--- src/rtl/masked_mant_mul_if.sv ---
// Handshake bus for the masked significand multiplier.
// The master drives operands and out_ready; the slave returns the result.
interface masked_mant_mul_if;
  logic        in_valid;
  logic        in_ready;
  logic [11:0] sig_a;
  logic [11:0] sig_b;
  logic [10:0] mask;
  logic        out_valid;
  logic        out_ready;
  logic [23:0] product;
  logic        trunc;

  modport master (
    output in_valid, sig_a, sig_b, mask, out_ready,
    input  in_ready, out_valid, product, trunc
  );

  modport slave (
    input  in_valid, sig_a, sig_b, mask, out_ready,
    output in_ready, out_valid, product, trunc
  );
endinterface

--- src/rtl/masked_mant_mul.sv ---
// Serial shift-and-add multiplier for 12-bit significands with a precision mask.
//
// state | meaning
// IDLE  | waiting for an operand set, in_ready=1
// BUSY  | one bit of masked B per cycle, MSB first, bw+1 cycles
// DONE  | result held until out_valid && out_ready
//
// The product register loads on the final BUSY edge; out_valid is a flop that
// rises one edge later, so the result is presented from settled registers.
module masked_mant_mul (
  input  logic             clk,
  input  logic             rst_n,
  masked_mant_mul_if.slave bus
);

  typedef enum logic [1:0] {
    IDLE = 2'd0,
    BUSY = 2'd1,
    DONE = 2'd2
  } state_t;

  state_t      state_q, state_d;
  logic [11:0] a_q, a_d;
  logic [11:0] b_sh_q, b_sh_d;
  logic [23:0] acc_q, acc_d;
  logic [3:0]  cnt_q, cnt_d;
  logic [3:0]  bw_q, bw_d;
  logic        trunc_pend_q, trunc_pend_d;
  logic [23:0] product_q, product_d;
  logic        trunc_q, trunc_d;
  logic        out_valid_q, out_valid_d;
  logic        in_ready;

  logic [10:0] frac_keep;
  logic [3:0]  bw_in;
  logic        run;
  logic [11:0] eff_mask;
  logic [11:0] a_m;
  logic [11:0] b_m;
  logic        trunc_in;
  logic        accept;
  logic        handshake;
  logic        last_bit;
  logic [23:0] acc_nxt;

  // Thermometer decode of the mask: keep bits from bit 10 down to the first 0.
  always_comb begin
    run       = 1'b1;
    bw_in     = 4'd0;
    frac_keep = 11'd0;
    for (int i = 10; i >= 0; i--) begin
      if (run && bus.mask[i]) begin
        frac_keep[i] = 1'b1;
        bw_in        = bw_in + 4'd1;
      end else begin
        run = 1'b0;
      end
    end
  end

  assign eff_mask  = {1'b1, frac_keep};
  assign a_m       = bus.sig_a & eff_mask;
  assign b_m       = bus.sig_b & eff_mask;
  assign trunc_in  = |((bus.sig_a | bus.sig_b) & ~eff_mask);

  assign accept    = (state_q == IDLE) && bus.in_valid;
  assign handshake = out_valid_q && bus.out_ready;
  assign last_bit  = (state_q == BUSY) && (cnt_q == 4'd0);
  assign acc_nxt   = {acc_q[22:0], 1'b0} + (b_sh_q[11] ? {12'd0, a_q} : 24'd0);

  // State register.
  always_ff @(posedge clk or negedge rst_n) begin
    if (!rst_n) begin
      state_q <= IDLE;
    end else begin
      state_q <= state_d;
    end
  end

  // Next-state logic.
  always_comb begin
    state_d = state_q;
    case (state_q)
      IDLE:    if (accept)    state_d = BUSY;
      BUSY:    if (last_bit)  state_d = DONE;
      DONE:    if (handshake) state_d = IDLE;
      default:                state_d = IDLE;
    endcase
  end

  // FSM outputs.
  always_comb begin
    in_ready = (state_q == IDLE);
  end

  // Datapath next values: operand capture, serial accumulate, result load.
  always_comb begin
    a_d          = a_q;
    b_sh_d       = b_sh_q;
    acc_d        = acc_q;
    cnt_d        = cnt_q;
    bw_d         = bw_q;
    trunc_pend_d = trunc_pend_q;
    product_d    = product_q;
    trunc_d      = trunc_q;
    out_valid_d  = (state_q == DONE) && !handshake;
    if (accept) begin
      a_d          = a_m;
      b_sh_d       = b_m;
      acc_d        = 24'd0;
      cnt_d        = bw_in;
      bw_d         = bw_in;
      trunc_pend_d = trunc_in;
    end else if (state_q == BUSY) begin
      acc_d  = acc_nxt;
      b_sh_d = {b_sh_q[10:0], 1'b0};
      if (cnt_q != 4'd0) begin
        cnt_d = cnt_q - 4'd1;
      end else begin
        // Re-align: only the top bw+1 bits of B were consumed.
        product_d = acc_nxt << (4'd11 - bw_q);
        trunc_d   = trunc_pend_q;
      end
    end
  end

  // Datapath registers.
  always_ff @(posedge clk or negedge rst_n) begin
    if (!rst_n) begin
      a_q          <= 12'd0;
      b_sh_q       <= 12'd0;
      acc_q        <= 24'd0;
      cnt_q        <= 4'd0;
      bw_q         <= 4'd0;
      trunc_pend_q <= 1'b0;
      product_q    <= 24'd0;
      trunc_q      <= 1'b0;
      out_valid_q  <= 1'b0;
    end else begin
      a_q          <= a_d;
      b_sh_q       <= b_sh_d;
      acc_q        <= acc_d;
      cnt_q        <= cnt_d;
      bw_q         <= bw_d;
      trunc_pend_q <= trunc_pend_d;
      product_q    <= product_d;
      trunc_q      <= trunc_d;
      out_valid_q  <= out_valid_d;
    end
  end

  assign bus.in_ready  = in_ready;
  assign bus.out_valid = out_valid_q;
  assign bus.product   = product_q;
  assign bus.trunc     = trunc_q;

endmodule

--- src/flat_wrapper.sv ---
// flat-port wrapper written by rule: the top's interface ports become plain ports
module masked_mant_mul_flat 
  (clk, rst_n, bus_in_valid, bus_sig_a, bus_sig_b, bus_mask, bus_out_ready, bus_in_ready, bus_out_valid, bus_product, bus_trunc);
  masked_mant_mul_if bus_i ();
  input  logic clk;
  input  logic rst_n;
  input wire logic [$bits(bus_i.in_valid)-1:0] bus_in_valid;
  input wire logic [$bits(bus_i.sig_a)-1:0] bus_sig_a;
  input wire logic [$bits(bus_i.sig_b)-1:0] bus_sig_b;
  input wire logic [$bits(bus_i.mask)-1:0] bus_mask;
  input wire logic [$bits(bus_i.out_ready)-1:0] bus_out_ready;
  output wire logic [$bits(bus_i.in_ready)-1:0] bus_in_ready;
  output wire logic [$bits(bus_i.out_valid)-1:0] bus_out_valid;
  output wire logic [$bits(bus_i.product)-1:0] bus_product;
  output wire logic [$bits(bus_i.trunc)-1:0] bus_trunc;
  assign bus_i.in_valid = bus_in_valid;
  assign bus_i.sig_a = bus_sig_a;
  assign bus_i.sig_b = bus_sig_b;
  assign bus_i.mask = bus_mask;
  assign bus_i.out_ready = bus_out_ready;
  assign bus_in_ready = bus_i.in_ready;
  assign bus_out_valid = bus_i.out_valid;
  assign bus_product = bus_i.product;
  assign bus_trunc = bus_i.trunc;
  masked_mant_mul u_core (.clk(clk), .rst_n(rst_n), .bus(bus_i));
endmodule
--- config.mk ---
export PLATFORM = asap7
export DESIGN_NAME = masked_mant_mul_flat
export DESIGN_NICKNAME = d
export VERILOG_FILES = /design/src/rtl/masked_mant_mul_if.sv /design/src/rtl/masked_mant_mul.sv /design/src/flat_wrapper.sv
export SDC_FILE = /design/constraint.sdc
export NUM_CORES = 1
export LEC_CHECK = 0
export BUFFER_PORTS_ARGS = -buffer_cell BUFx2_ASAP7_75t_R
export CORE_UTILIZATION = 40
export CORNER = BC
export CTS_BUF_LIST = BUFx16f_ASAP7_75t_R
export CTS_CLUSTER_SIZE = 24
export DETAILED_ROUTE_END_ITERATION = 12
export HOLD_SLACK_MARGIN = 2.0
export SYNTH_ARGS = -nofsm -noshare
export SYNTH_HDL_FRONTEND = slang
export SYNTH_SLANG_ARGS = --single-unit
export TNS_END_PERCENT = 20
--- constraint.sdc ---
# times in ps, capacitances in fF
create_clock -name clk -period 350 [get_ports clk]
set_input_delay 0 -clock clk [delete_from_list [all_inputs] [get_ports clk]]
set_output_delay 0 -clock clk [all_outputs]
set_load 0.5 [all_outputs]
-- Word level (Yosys, flattened, before mapping)
Index checks and enable logic that the tools add are counted.
- register bits after elaboration: 84
- bits in latches: 0
- RAM bits: 0
- ROM bits: 0
- bits of input ports: 39
- memories: 0
- add/sub/neg operators: 13
- multipliers: 0
- div/mod/pow operators: 0
- order comparisons: 0
- eq/ne operators: 5
- shifts and indexed selects: 1
- mux-type cells: 43
- bitwise gates (word level): 7
- reduce and logical (&&, ||, !) cells: 24
- operator list (operator ; number):
    4-bit 2-to-1 mux ; 13
    23-bit 2-to-1 mux ; 2
    4-bit by 1-bit adder with 4-bit output, second input constant ; 9
    12-bit AND ; 3
    12-bit 2-to-1 mux ; 3
    24-bit by 12-bit adder with 24-bit output ; 1
    24-bit by 4-bit << shifter with 24-bit output ; 1
    1-bit 2-to-1 mux ; 21
    1-bit logical AND ; 14
    12-bit inverter ; 1
    12-bit bitwise OR ; 1
    12-bit OR reduction ; 1
    2-bit 2-to-1 mux ; 3
    2-bit by 1-bit != test with 1-bit output, second input constant ; 3
    2-bit one-hot mux with 3 select lines ; 1
    3-bit AND reduction ; 2
    4-bit zero test ; 1
    2-bit nonzero test ; 2
    4-bit nonzero test ; 1
    4-bit by 1-bit subtractor with 4-bit output, second input constant ; 1
    4-bit subtractor, first input constant ; 1
    1-bit by 1-bit adder with 2-bit output, second input constant ; 1
    2-bit by 1-bit == test with 1-bit output, second input constant ; 1
    2-bit == test, second input constant ; 1
    other kinds (4) ; 5

-- Depth between registers and ports, before layout
Gate-level depths: netlist of run 1.
- depth in word-level cells: 24
- gate-level depth with buffers: 17
- depth with buffers taken out: 12

-- Least setup slack after synthesis of run 1
OpenSTA, ideal clock, no wires.
- kind: reg-to-reg
- start: reg u_core.b_sh_q[11]
- end: reg u_core.product_q[21], in the netlist u_core.bus.product[21]
- setup time: 5.3 ps
- arrival time: 396.0 ps
- required time: 344.7 ps
- slack: -51.3 ps
- cell stages (with the launch flop): 18
- buffers on the path: 5
- cells stage by stage: DFFASRHQNx1 -> BUFx6f -> BUFx4f -> BUFx2 -> OR3x1 -> BUFx2 -> FAx1 -> INVx1 -> AO21x1 -> OR2x2 -> BUFx2 -> AO21x1 -> AO21x1 -> AND2x2 -> AO222x2 -> AO21x1 -> AO221x1 -> OA22x2
- word-level cells in the longest chain between the ends: 3
- RTL lines (element ; RTL line ; source):
    from (decl) ; masked_mant_mul.sv:24 ; logic [11:0] b_sh_q, b_sh_d;
    from (signal assigned) ; masked_mant_mul.sv:141 ; b_sh_q <= b_sh_d;
    12-bit 2-to-1 mux ; masked_mant_mul.sv:69 ; assign acc_nxt = {acc_q[22:0], 1'b0} + (b_sh_q[11] ? {12'd0, a_q} : 24'd0);
    24-bit by 12-bit adder with 24-bit output ; masked_mant_mul.sv:69 ;
    24-bit by 4-bit << shifter with 24-bit output ; masked_mant_mul.sv:121 ; product_d = acc_nxt << (4'd11 - bw_q);
    to (signal assigned) ; masked_mant_mul.sv:146 ; product_q <= product_d;
    to (decl) ; masked_mant_mul.sv:29 ; logic [23:0] product_q, product_d;
Every way passes these cells.
A chain may end at the register's enable or synchronous reset.

-- Worst setup path in the final report of run 1
- start: reg u_core.b_sh_q[11]
- end: reg u_core.product_q[23], in the netlist u_core.bus.product[23]
The elaborated chain is that of the path after synthesis.

==> results of run 1 <==
synthesized netlist by cell type (6+ instances only):
master        n  area [um^2]
AO22x1        8         1.05
AO221x1      19         2.77
DFFASRHQNx1  84         31.8
OR3x1        39         3.41
OR4x1        15         1.53
NAND2x1      29         2.54
OAI21x1      28         3.27
XNOR2x2      23         3.69
AOI211x1     15         2.62
AO211x2      10         2.33
AND3x1       44         3.85
NOR2x1       39         3.41
BUFx2        40         2.92
OA21x2       36         3.67
AO21x1       63         5.51
OA211x2      26         3.03
OAI22x1       9         1.31
AO31x2        9         2.10
INVx1        90         3.94
OR5x1         7        0.816
OR2x2        29         2.54
AOI21x1      23         2.68
NAND3x1       8         1.28
AND4x1       15         1.53
BUFx6f       13         1.90
AO32x1       22         2.57
AND2x2       41         3.59
NOR3x1        6        0.962
cell families after synthesis:
group / count (synthesis)
AOI/OAI and AO/OA: 293
and+or+nand+nor: 276
buffers and inverters: 157
DFF: 84
xor gates and xnor gates: 27
adders and majority gates: 3
other: 1
registers in the layout, indices dropped and copies added, names as in the netlist:
| register | flops |
|---|---|
| u_core.a_q | 12 |
| u_core.acc_q | 23 |
| u_core.b_sh_q | 12 |
| u_core.bus.out_valid | 1 |
| u_core.bus.product | 24 |
| u_core.bus.trunc | 1 |
| u_core.bw_q | 4 |
| u_core.cnt_q | 4 |
| u_core.state_q | 2 |
| u_core.trunc_pend_q | 1 |
final cells by class:
cell class / count / area share, %
clock inverter: 7 / 0.417
inverter: 90 / 3.05
tie: 84 / 2.84
clock buffer: 9 / 2.23
tap: 122 / 2.75
multi-input combinational: 599 / 52.6
sequential: 84 / 24.6
timing repair buffer: 193 / 11.5
where the power goes:
group / switching (mW) / internal (mW)
logic: 0.768 / 0.626
registers: 0.0765 / 0.413
clock network: 0.169 / 0.243
total: 1.01 / 1.28
worst register-to-register path, delay by kind of cell (launching register included):
family | cells | stage delay, ps
AOI/OAI and AO/OA | 8 | 201
and+or+nand+nor | 1 | 60
DFF | 1 | 42
buffers and inverters | 2 | 36
stage by stage:
stage,setup slack (ps),util (%),total power [mW],cells,hold slack (ps)
6_report,2.76,47.4,2.30,1188,1.77
5_1_grt,-2.29,47.4,2.37,1188,2.42
4_1_cts,4.52,47.3,2.29,1183,2.25
3_5_place_dp,8.63,43.9,1.85,1086,15.4
3_3_place_gp,12.3,43.9,1.85,1086,15.6
2_1_floorplan,-25.9,-,1.70,924,-16.9
per-layer routing:
metal  track usage, %  up-vias
M7                  0        -
M6                  0        0
M5               1.13        0
M4               2.03       26
M3               19.7      452
M2               22.8     5014
M1                  -     3404
path summary, 6_finish.rpt:
kind | to
min in group asynchronous | u_core.acc_q[17]$_DFFE_PN0P_
max | u_core.bus.product[23]$_DFFE_PN0P_
min reg2reg | u_core.bus.product[6]$_DFFE_PN0P_
min | u_core.b_sh_q[2]$_DFFE_PN0P_
max reg2reg | u_core.bus.product[23]$_DFFE_PN0P_
max in group asynchronous | u_core.acc_q[6]$_DFFE_PN0P_
repair_timing:
action | 4_1_cts | 5_1_grt
endpoints found under the setup margin | 0 | 6
setup buffers | 0 | 2
hold endpoints to repair | 53 | 3
hold buffers | 81 | 3
gates resized for setup | 0 | 3
==> flow_summary.json, run 1 <==
{
  "die_area_um2": 346,
  "dp_hpwl_um": 2040,
  "cellLeakagePower_nw": 73.1,
  "first_pass_iters": 4,
  "multi_input_area_um2": 68.2,
  "slew_viol_final": 0,
  "grt_pass1_wl_um": 4180,
  "viasPerCell": 7.49,
  "hold_path_startpoint": "bus_mask[2]",
  "wirelength_um": 2700,
  "synth_xor_xnor_area_share_pct": 3.92,
  "fillers": 1432,
  "synthesis.area_um2": 110,
  "clock-sinks": 84,
  "r2r_setup_slack_ps": 3,
  "route.m4.wl_um": 213,
  "cap_violations": 0,
  "wl_m2_um": 1090,
  "die_y_um": 18.6,
  "ys_ff_latch": 84,
  "antenna_cells": 0,
  "yosys.area_share.simple_pct": 23.5,
  "cp_common_cell": "AO221x1",
  "critical_path.max_stage_delay_ps": 44,
  "wl_per_cell_um": 2.27,
  "synth_area_per_cell_um2": 0.131,
  "fmax_mhz": 2880,
  "synth_cell_types": 50,
  "rr_startpoint": "u_core.b_sh_q[11]$_DFFE_PN0P_",
  "cts_buffers": 9,
  "path_cells": "BUFx3, BUFx6f, OR5x1, AO33x2, OA221x2, AO21x2, OA211x2, AO221x1, AO32x1, AO221x1, OA31x2",
  "worstSkewPairLatency_ps": 43,
  "place.gp.congestion": 0.583,
  "syn2layout_area_growth_pct": 17.4,
  "detail-route-antenna-nets": 0,
  "grt_usage_pct": 9.40,
  "fp.dieW_um": 18.6,
  "dr_wl_m3_um": 1370,
  "layout.area.seq_um2": 31.8,
  "finalCriticalPeriod_ps": 347,
  "drc_errors": 0,
  "drive_gt1_share_pct": 38.9,
  "finalInstanceArea_um2": 130,
  "min_path_cells": 4,
  "setup_viol": 0,
  "synthAdderAreaFrac_pct": 0.423,
  "finalClockSkew_ps": 7.00,
  "synthCells": 841,
  "worst_pin_slew_ps": 181,
  "synth_flop_cell": "DFFASRHQNx1",
  "worst-path-stages": 11,
  "grt_max_degree": 50,
  "layout.nets": 1101,
  "tritoncts": "built",
  "cp.required_ps": 384,
  "initial_core_util_pct": 40.4,
  "io_pins": 66,
  "slew_headroom_pct": 43.4,
  "synth-compound-area-share_pct": 33.9,
  "async_flop_share_pct": 100,
  "startpoint_type": "flip-flop",
  "critical_path_class": "flip-flop to flip-flop",
  "grt_pass1_vias": 7882,
  "status": "complete, no violations",
  "final_cell_mix": "BUFx2, INVx1, DFFASRHQNx1, TIEHIx1, AO21x1",
  "dpl_cell_area_um2": 120,
  "rsz0062_at_grt": "yes",
  "ys_warn_count": 1,
  "worst_ep_arrival_time_ps": 381,
  "path_clk_slew_ps": 11,
  "cp-end-kind": "flip-flop",
  "final_common_cell": "BUFx2",
  "highest_layer": "M5",
  "row_count": 61,
  "slowest_stage": "OR5x1",
  "clock_path_buffers": 2,
  "period_share_pct": 99.2,
  "drt_first_iter_violations": 293,
  "overflow": 0,
  "path_buf_inv": 2,
  "crit_family": "compound AO/OA/AOI/OAI gates",
  "core-area_um2": 273,
  "portBuffers": 65,
  "ir_drop_v": 0.00723,
  "worstSetupStartpoint": "u_core.b_sh_q[11]$_DFFE_PN0P_",
  "worst-r2r-cell-count": 11,
  "hold_viol": 0,
  "vias": 8896,
  "final.setup.tns_ps": 0,
  "min_path_type": "primary input to flip-flop",
  "cp_max_fo": 38,
  "cts_max_level": 3,
  "ys_seq_area_share_pct": 28.9,
  "powerDensity_mw_per_mm2": 17700,
  "synth_comb_area_leader": "compound AO/OA/AOI/OAI gates",
  "cts-root-buf": "BUFx16f"
}
Power figures use the tool's default switching activity.
==> inputs of run 2 (changes only) <==
--- a/config.mk
+++ b/config.mk
@@ -8,10 +8,10 @@
 export BUFFER_PORTS_ARGS = -buffer_cell BUFx2_ASAP7_75t_R
 export CORE_UTILIZATION = 40
 export CORNER = BC
-export CTS_BUF_LIST = BUFx16f_ASAP7_75t_R
 export CTS_CLUSTER_SIZE = 24
 export DETAILED_ROUTE_END_ITERATION = 12
 export HOLD_SLACK_MARGIN = 2.0
+export SLEW_MARGIN = 20
 export SYNTH_ARGS = -nofsm -noshare
 export SYNTH_HDL_FRONTEND = slang
 export SYNTH_SLANG_ARGS = --single-unit
==> run 2 against run 1 <==
  * Largest cell class unchanged
  * Sequential share of layout area shrank 0.16 points
  * Non-clock buffer count increased by 35
  * Final area grew 0.65%
  * Critical path type unchanged
  * Total power fell by 7.3%
  * Sequential power fell by 0.8%
  * First-iteration DRC count shrank 7.2%
  * Count of clock-buffer cells in the layout is 3 higher
  * Clock skew shrank 2.4 ps
  * Clock power is 42% lower
==> flow_summary.json, run 2 (same netlist as run 1, synthesis figures left out) <==
{
  "rsz0062_at_grt": "no",
  "die_y_um": 18.6,
  "cts-root-buf": "BUFx4",
  "core-area_um2": 273,
  "grt.m4_usage_pct": 1.99,
  "finalCriticalPeriod_ps": 347,
  "status": "complete, no violations",
  "worstSetupStartpoint": "u_core.b_sh_q[11]$_DFFE_PN0P_",
  "post-place-ws_ps": 8.63,
  "vias": 9075,
  "cts_buffers": 9,
  "ir_drop_v": 0.00703,
  "grt_pass1_vias": 8102,
  "period_share_pct": 99.0,
  "dr_wl_m3_um": 1410,
  "clock-sinks": 84,
  "overflow": 0,
  "powerDensity_mw_per_mm2": 16300,
  "fmax_mhz": 2880,
  "slew_viol_final": 0,
  "wl_m2_um": 1100,
  "place.gp.congestion": 0.583,
  "clock_path_buffers": 2,
  "antenna_cells": 0,
  "finalClockSkew_ps": 4.59,
  "hold_path_startpoint": "bus_sig_a[4]",
  "critical_path_class": "flip-flop to flip-flop",
  "final_common_cell": "BUFx2",
  "io_pins": 66,
  "grt_usage_pct": 9.64,
  "worstSkewPairLatency_ps": 51,
  "worst_pin_slew_ps": 105,
  "wl_per_cell_um": 2.25,
  "detail-route-antenna-nets": 0,
  "rr_startpoint": "u_core.b_sh_q[11]$_DFFE_PN0P_",
  "cts_max_level": 3,
  "syn2layout_area_growth_pct": 18.1,
  "setup_viol": 0,
  "grt_most_used_layer": "M2",
  "largest_reg_flops": 24,
  "power_mw": 2.13,
  "row_count": 61,
  "min_path_type": "primary input to flip-flop",
  "worst_ep_arrival_time_ps": 394,
  "viasPerCell": 7.42,
  "worst_slack_ps": 3.34,
  "cp-end-kind": "flip-flop",
  "fp.dieW_um": 18.6,
  "cp.required_ps": 397,
  "path_clk_slew_ps": 21,
  "drive_gt1_share_pct": 41.0,
  "route.m4.wl_um": 216,
  "dp_hpwl_um": 2040,
  "cap_violations": 0,
  "cp_max_fo": 38,
  "drt_first_iter_violations": 272,
  "portBuffers": 65,
  "slew_headroom_pct": 67.2,
  "cellLeakagePower_nw": 72.9,
  "tritoncts": "built",
  "grt_pass1_wl_um": 4280,
  "layout.nets": 1136,
  "final_cell_mix": "BUFx2, INVx1, DFFASRHQNx1, TIEHIx1, AO21x1",
  "first_pass_iters": 4,
  "grtUsagem3_pct": 20.4,
  "grt_max_degree": 39,
  "hold_viol": 0,
  "drc_errors": 0,
  "startpoint_type": "flip-flop",
  "die_area_um2": 346,
  "globalRoutem2Util_pct": 23.1,
  "wirelength_um": 2750,
  "initial_core_util_pct": 40.4
}
## run 2: changes by cell type in the layout (fill, tap and decap cells not counted)
| cell | change |
|---|---|
| BUFx16f | -9 |
| BUFx2 | +36 |
| BUFx4 | +9 |
| BUFx8 | +2 |
| INVx1 | -1 |
| INVx2 | -2 |
## run 2: cell type report
type / instances / area [um^2]
tie cells: 84 / 3.67
well taps: 122 / 3.56
flip-flops and latches: 84 / 31.8
clock buffers: 12 / 1.34
fillers: 1419 / 143
inverters: 90 / 3.95
repair buffers: 228 / 17.4
multi-input cells: 599 / 68.2
clock inverters: 4 / 0.379
## run 2: timing repair
item / 4_1_cts / 5_1_grt
hold buffers: 119 / 0
gates resized for setup: 0 / 3
endpoints found under the hold margin: 83 / 0
endpoints found under the setup margin: 0 / 5
setup buffers: 0 / 2
## run 2: path summary, 6_finish.rpt
kind / end / slack, ps / cells after the start
max: u_core.bus.product[23]$_DFFE_PN0P_ / 3 / 11
min: u_core.a_q[4]$_DFFE_PN0P_ / 5 / 6
max reg2reg: u_core.bus.product[23]$_DFFE_PN0P_ / 3 / 11
min reg2reg: u_core.bus.product[6]$_DFFE_PN0P_ / 38 / 1
max in group asynchronous: u_core.a_q[8]$_DFFE_PN0P_ / 298 / 6
min in group asynchronous: u_core.acc_q[20]$_DFFE_PN0P_ / 9 / 6
## run 2: power by group
group / switching (mW) / internal [mW] / leakage (nW)
registers: 0.0767 / 0.409 / 8.98
clock network: 0.140 / 0.0991 / 1.33
logic: 0.770 / 0.633 / 62.6
total: 0.987 / 1.14 / 72.9
## run 2: metrics by stage
stage	cells	util [%]	setup TNS, ps	hold WS [ps]	area (um^2)
6_report	1223	47.7	0	5.39	130
4_1_cts	1221	47.7	0	2.42	130
5_1_grt	1223	47.7	0	3.91	130
2_1_floorplan	924	-	-169	-16.9	114
3_3_place_gp	1086	43.9	0	15.6	120
3_5_place_dp	1086	43.9	0	15.4	120
## run 2: layer usage
metal | part of all wire, % | up-vias
M1 | - | 3474
M2 | 40 | 5090
M3 | 51 | 475
M4 | 7.8 | 36
M5 | 1.1 | 0
M6 | 0 | 0
M7 | 0 | -
## run 2: critical path, cell delays in order (launching register included)
cell and delay (ps):
DFFASRHQNx1 45, BUFx3 17, BUFx6f 18, OR5x1 45, AO33x2 33, OA221x2 30, AO21x2 25, OA211x2 23
AO221x1 25, AO32x1 23, AO221x1 24, OA31x2 17
==> inputs of run 3 (changes only) <==
--- a/config.mk
+++ b/config.mk
@@ -11,6 +11,7 @@
 export CTS_CLUSTER_SIZE = 24
 export DETAILED_ROUTE_END_ITERATION = 12
 export HOLD_SLACK_MARGIN = 2.0
+export RECOVER_POWER = 25
 export SLEW_MARGIN = 20
 export SYNTH_ARGS = -nofsm -noshare
 export SYNTH_HDL_FRONTEND = slang
==> run 3 against run 2 <==
  * Non-clock buffer count did not move
  * Sequential share of layout area is essentially flat
  * Total power hardly changed
  * Final cell count unchanged
  * Die area did not move
  * Count of clock-buffer cells in the layout unchanged
  * Hold slack about the same
  * Clock skew hardly changed
  * Sequential power about the same
  * Largest power group unchanged
==> flow_summary.json, run 3 (same netlist as run 1, synthesis figures left out) <==
{
  "layout.nets": 1136,
  "place.gp.congestion": 0.583,
  "grt_usage_pct": 9.64,
  "row_count": 61,
  "rr_startpoint": "u_core.b_sh_q[11]$_DFFE_PN0P_",
  "ir_drop_v": 0.00703,
  "clock_path_buffers": 2,
  "finalCriticalPeriod_ps": 347,
  "worst-r2r-cell-count": 11,
  "drc_errors": 0,
  "final.setup.tns_ps": 0,
  "wirelength_um": 2750,
  "hold_viol": 0,
  "route.m4.wl_um": 215,
  "worstSkewPairLatency_ps": 51,
  "cts_buffers": 9,
  "dpl_cell_area_um2": 120,
  "fmax_mhz": 2890,
  "die_y_um": 18.6,
  "postLayoutCoreUtil_pct": 47.7,
  "setup_viol": 0,
  "startpoint_type": "flip-flop",
  "worst_pin_slew_ps": 148,
  "worst_slack_ps": 3.39,
  "syn2layout_area_growth_pct": 18.1,
  "path_clk_slew_ps": 21,
  "stdcell_count": 1223,
  "cp-end-kind": "flip-flop",
  "cp.required_ps": 397,
  "overflow": 0,
  "final_common_cell": "BUFx2",
  "io_pins": 66,
  "wl_per_cell_um": 2.25,
  "dp_hpwl_um": 2040,
  "grt_most_used_layer": "M2",
  "initial_core_util_pct": 40.4,
  "cts-root-buf": "BUFx4",
  "wl_m2_um": 1100,
  "r2r_setup_slack_ps": 3,
  "detail-route-antenna-nets": 0,
  "grt.m4_usage_pct": 1.99,
  "core-area_um2": 273,
  "viasPerCell": 7.42,
  "holdWs_ps": 5.34,
  "hold_path_startpoint": "bus_sig_a[4]",
  "min_path_cells": 6,
  "cellLeakagePower_nw": 72.8,
  "die_area_um2": 346,
  "status": "complete, no violations",
  "grt_pass1_vias": 8102,
  "place_inst": 1086,
  "dr_wl_m3_um": 1410,
  "fp.dieW_um": 18.6,
  "first_pass_iters": 4,
  "clock-sinks": 84,
  "timing.rr.end": "u_core.bus.product[23]$_DFFE_PN0P_",
  "finalInstanceArea_um2": 130,
  "slew_headroom_pct": 53.6,
  "cts_max_level": 3,
  "cap_violations": 0,
  "antenna_cells": 0,
  "tritoncts": "built",
  "globalRoutem2Util_pct": 23.1,
  "slew_viol_final": 0,
  "largest_reg_flops": 24,
  "drt_first_iter_violations": 272,
  "period_share_pct": 99.0,
  "hold_path_end": "u_core.a_q[4]$_DFFE_PN0P_",
  "min_path_type": "primary input to flip-flop",
  "rsz0062_at_grt": "no",
  "final_cell_mix": "BUFx2, INVx1, DFFASRHQNx1, TIEHIx1, AO21x1",
  "grt_max_degree": 39,
  "post-place-ws_ps": 8.63,
  "power_mw": 2.13,
  "drive_gt1_share_pct": 41.0,
  "portBuffers": 65,
  "worst_ep_arrival_time_ps": 394,
  "cp_max_fo": 38,
  "powerDensity_mw_per_mm2": 16300,
  "grtUsagem3_pct": 20.4,
  "vias": 9074,
  "finalClockSkew_ps": 4.60,
  "grt_pass1_wl_um": 4280,
  "critical_path_class": "flip-flop to flip-flop"
}
## run 3: report_power, final
group / switching (mW) / total (mW) / internal (mW)
clock network: 0.140 / 0.239 / 0.0991
registers: 0.0767 / 0.486 / 0.409
logic: 0.770 / 1.40 / 0.633
## run 3: layout make-up
class / instances / area, um^2
multi-input combinational: 599 / 68.2
clock inverter: 4 / 0.379
clock buffer: 12 / 1.34
fill: 1421 / 143
timing repair buffer: 228 / 17.4
tap: 122 / 3.56
sequential: 84 / 31.8
tie: 84 / 3.67
inverter: 90 / 3.95
## run 3: repair_timing
action,in CTS,in global routing
resized for setup,0,3
hold buffers,119,0
endpoints found under the hold margin,83,0
setup buffers,0,2
setup endpoints to repair,0,5
## run 3: worst max-delay path by stage
stage,slack (ps),from,to,cells past startpoint
global placement,12,u_core.a_q[1]$_DFFE_PN0P_,u_core.bus.product[20]$_DFFE_PN0P_,12
global route,0.2,u_core.b_sh_q[11]$_DFFE_PN0P_,u_core.bus.product[22]$_DFFE_PN0P_,13
floorplan,-26,u_core.b_sh_q[11]$_DFFE_PN0P_,u_core.bus.product[20]$_DFFE_PN0P_,17
detailed placement,9,u_core.b_sh_q[11]$_DFFE_PN0P_,u_core.bus.product[20]$_DFFE_PN0P_,13
CTS,6,u_core.acc_q[0]$_DFFE_PN0P_,u_core.bus.product[20]$_DFFE_PN0P_,12
finish,3,u_core.b_sh_q[11]$_DFFE_PN0P_,u_core.bus.product[23]$_DFFE_PN0P_,11
## run 3: layer usage
| layer | share of wire, % | vias to the layer above |
|---|---|---|
| M7 | 0 | - |
| M6 | 0 | 0 |
| M5 | 1.1 | 0 |
| M4 | 7.8 | 38 |
| M3 | 51 | 476 |
| M2 | 40 | 5086 |
| M1 | - | 3474 |
## run 3: worst max-delay path: stages, from the launching register on
cell,delay (ps)
DFFASRHQNx1,45
BUFx3,17
BUFx6f,18
OR5x1,45
AO33x2,33
OA221x2,30
AO21x2,25
OA211x2,23
AO221x1,25
AO32x1,23
AO221x1,24
OA31x2,17
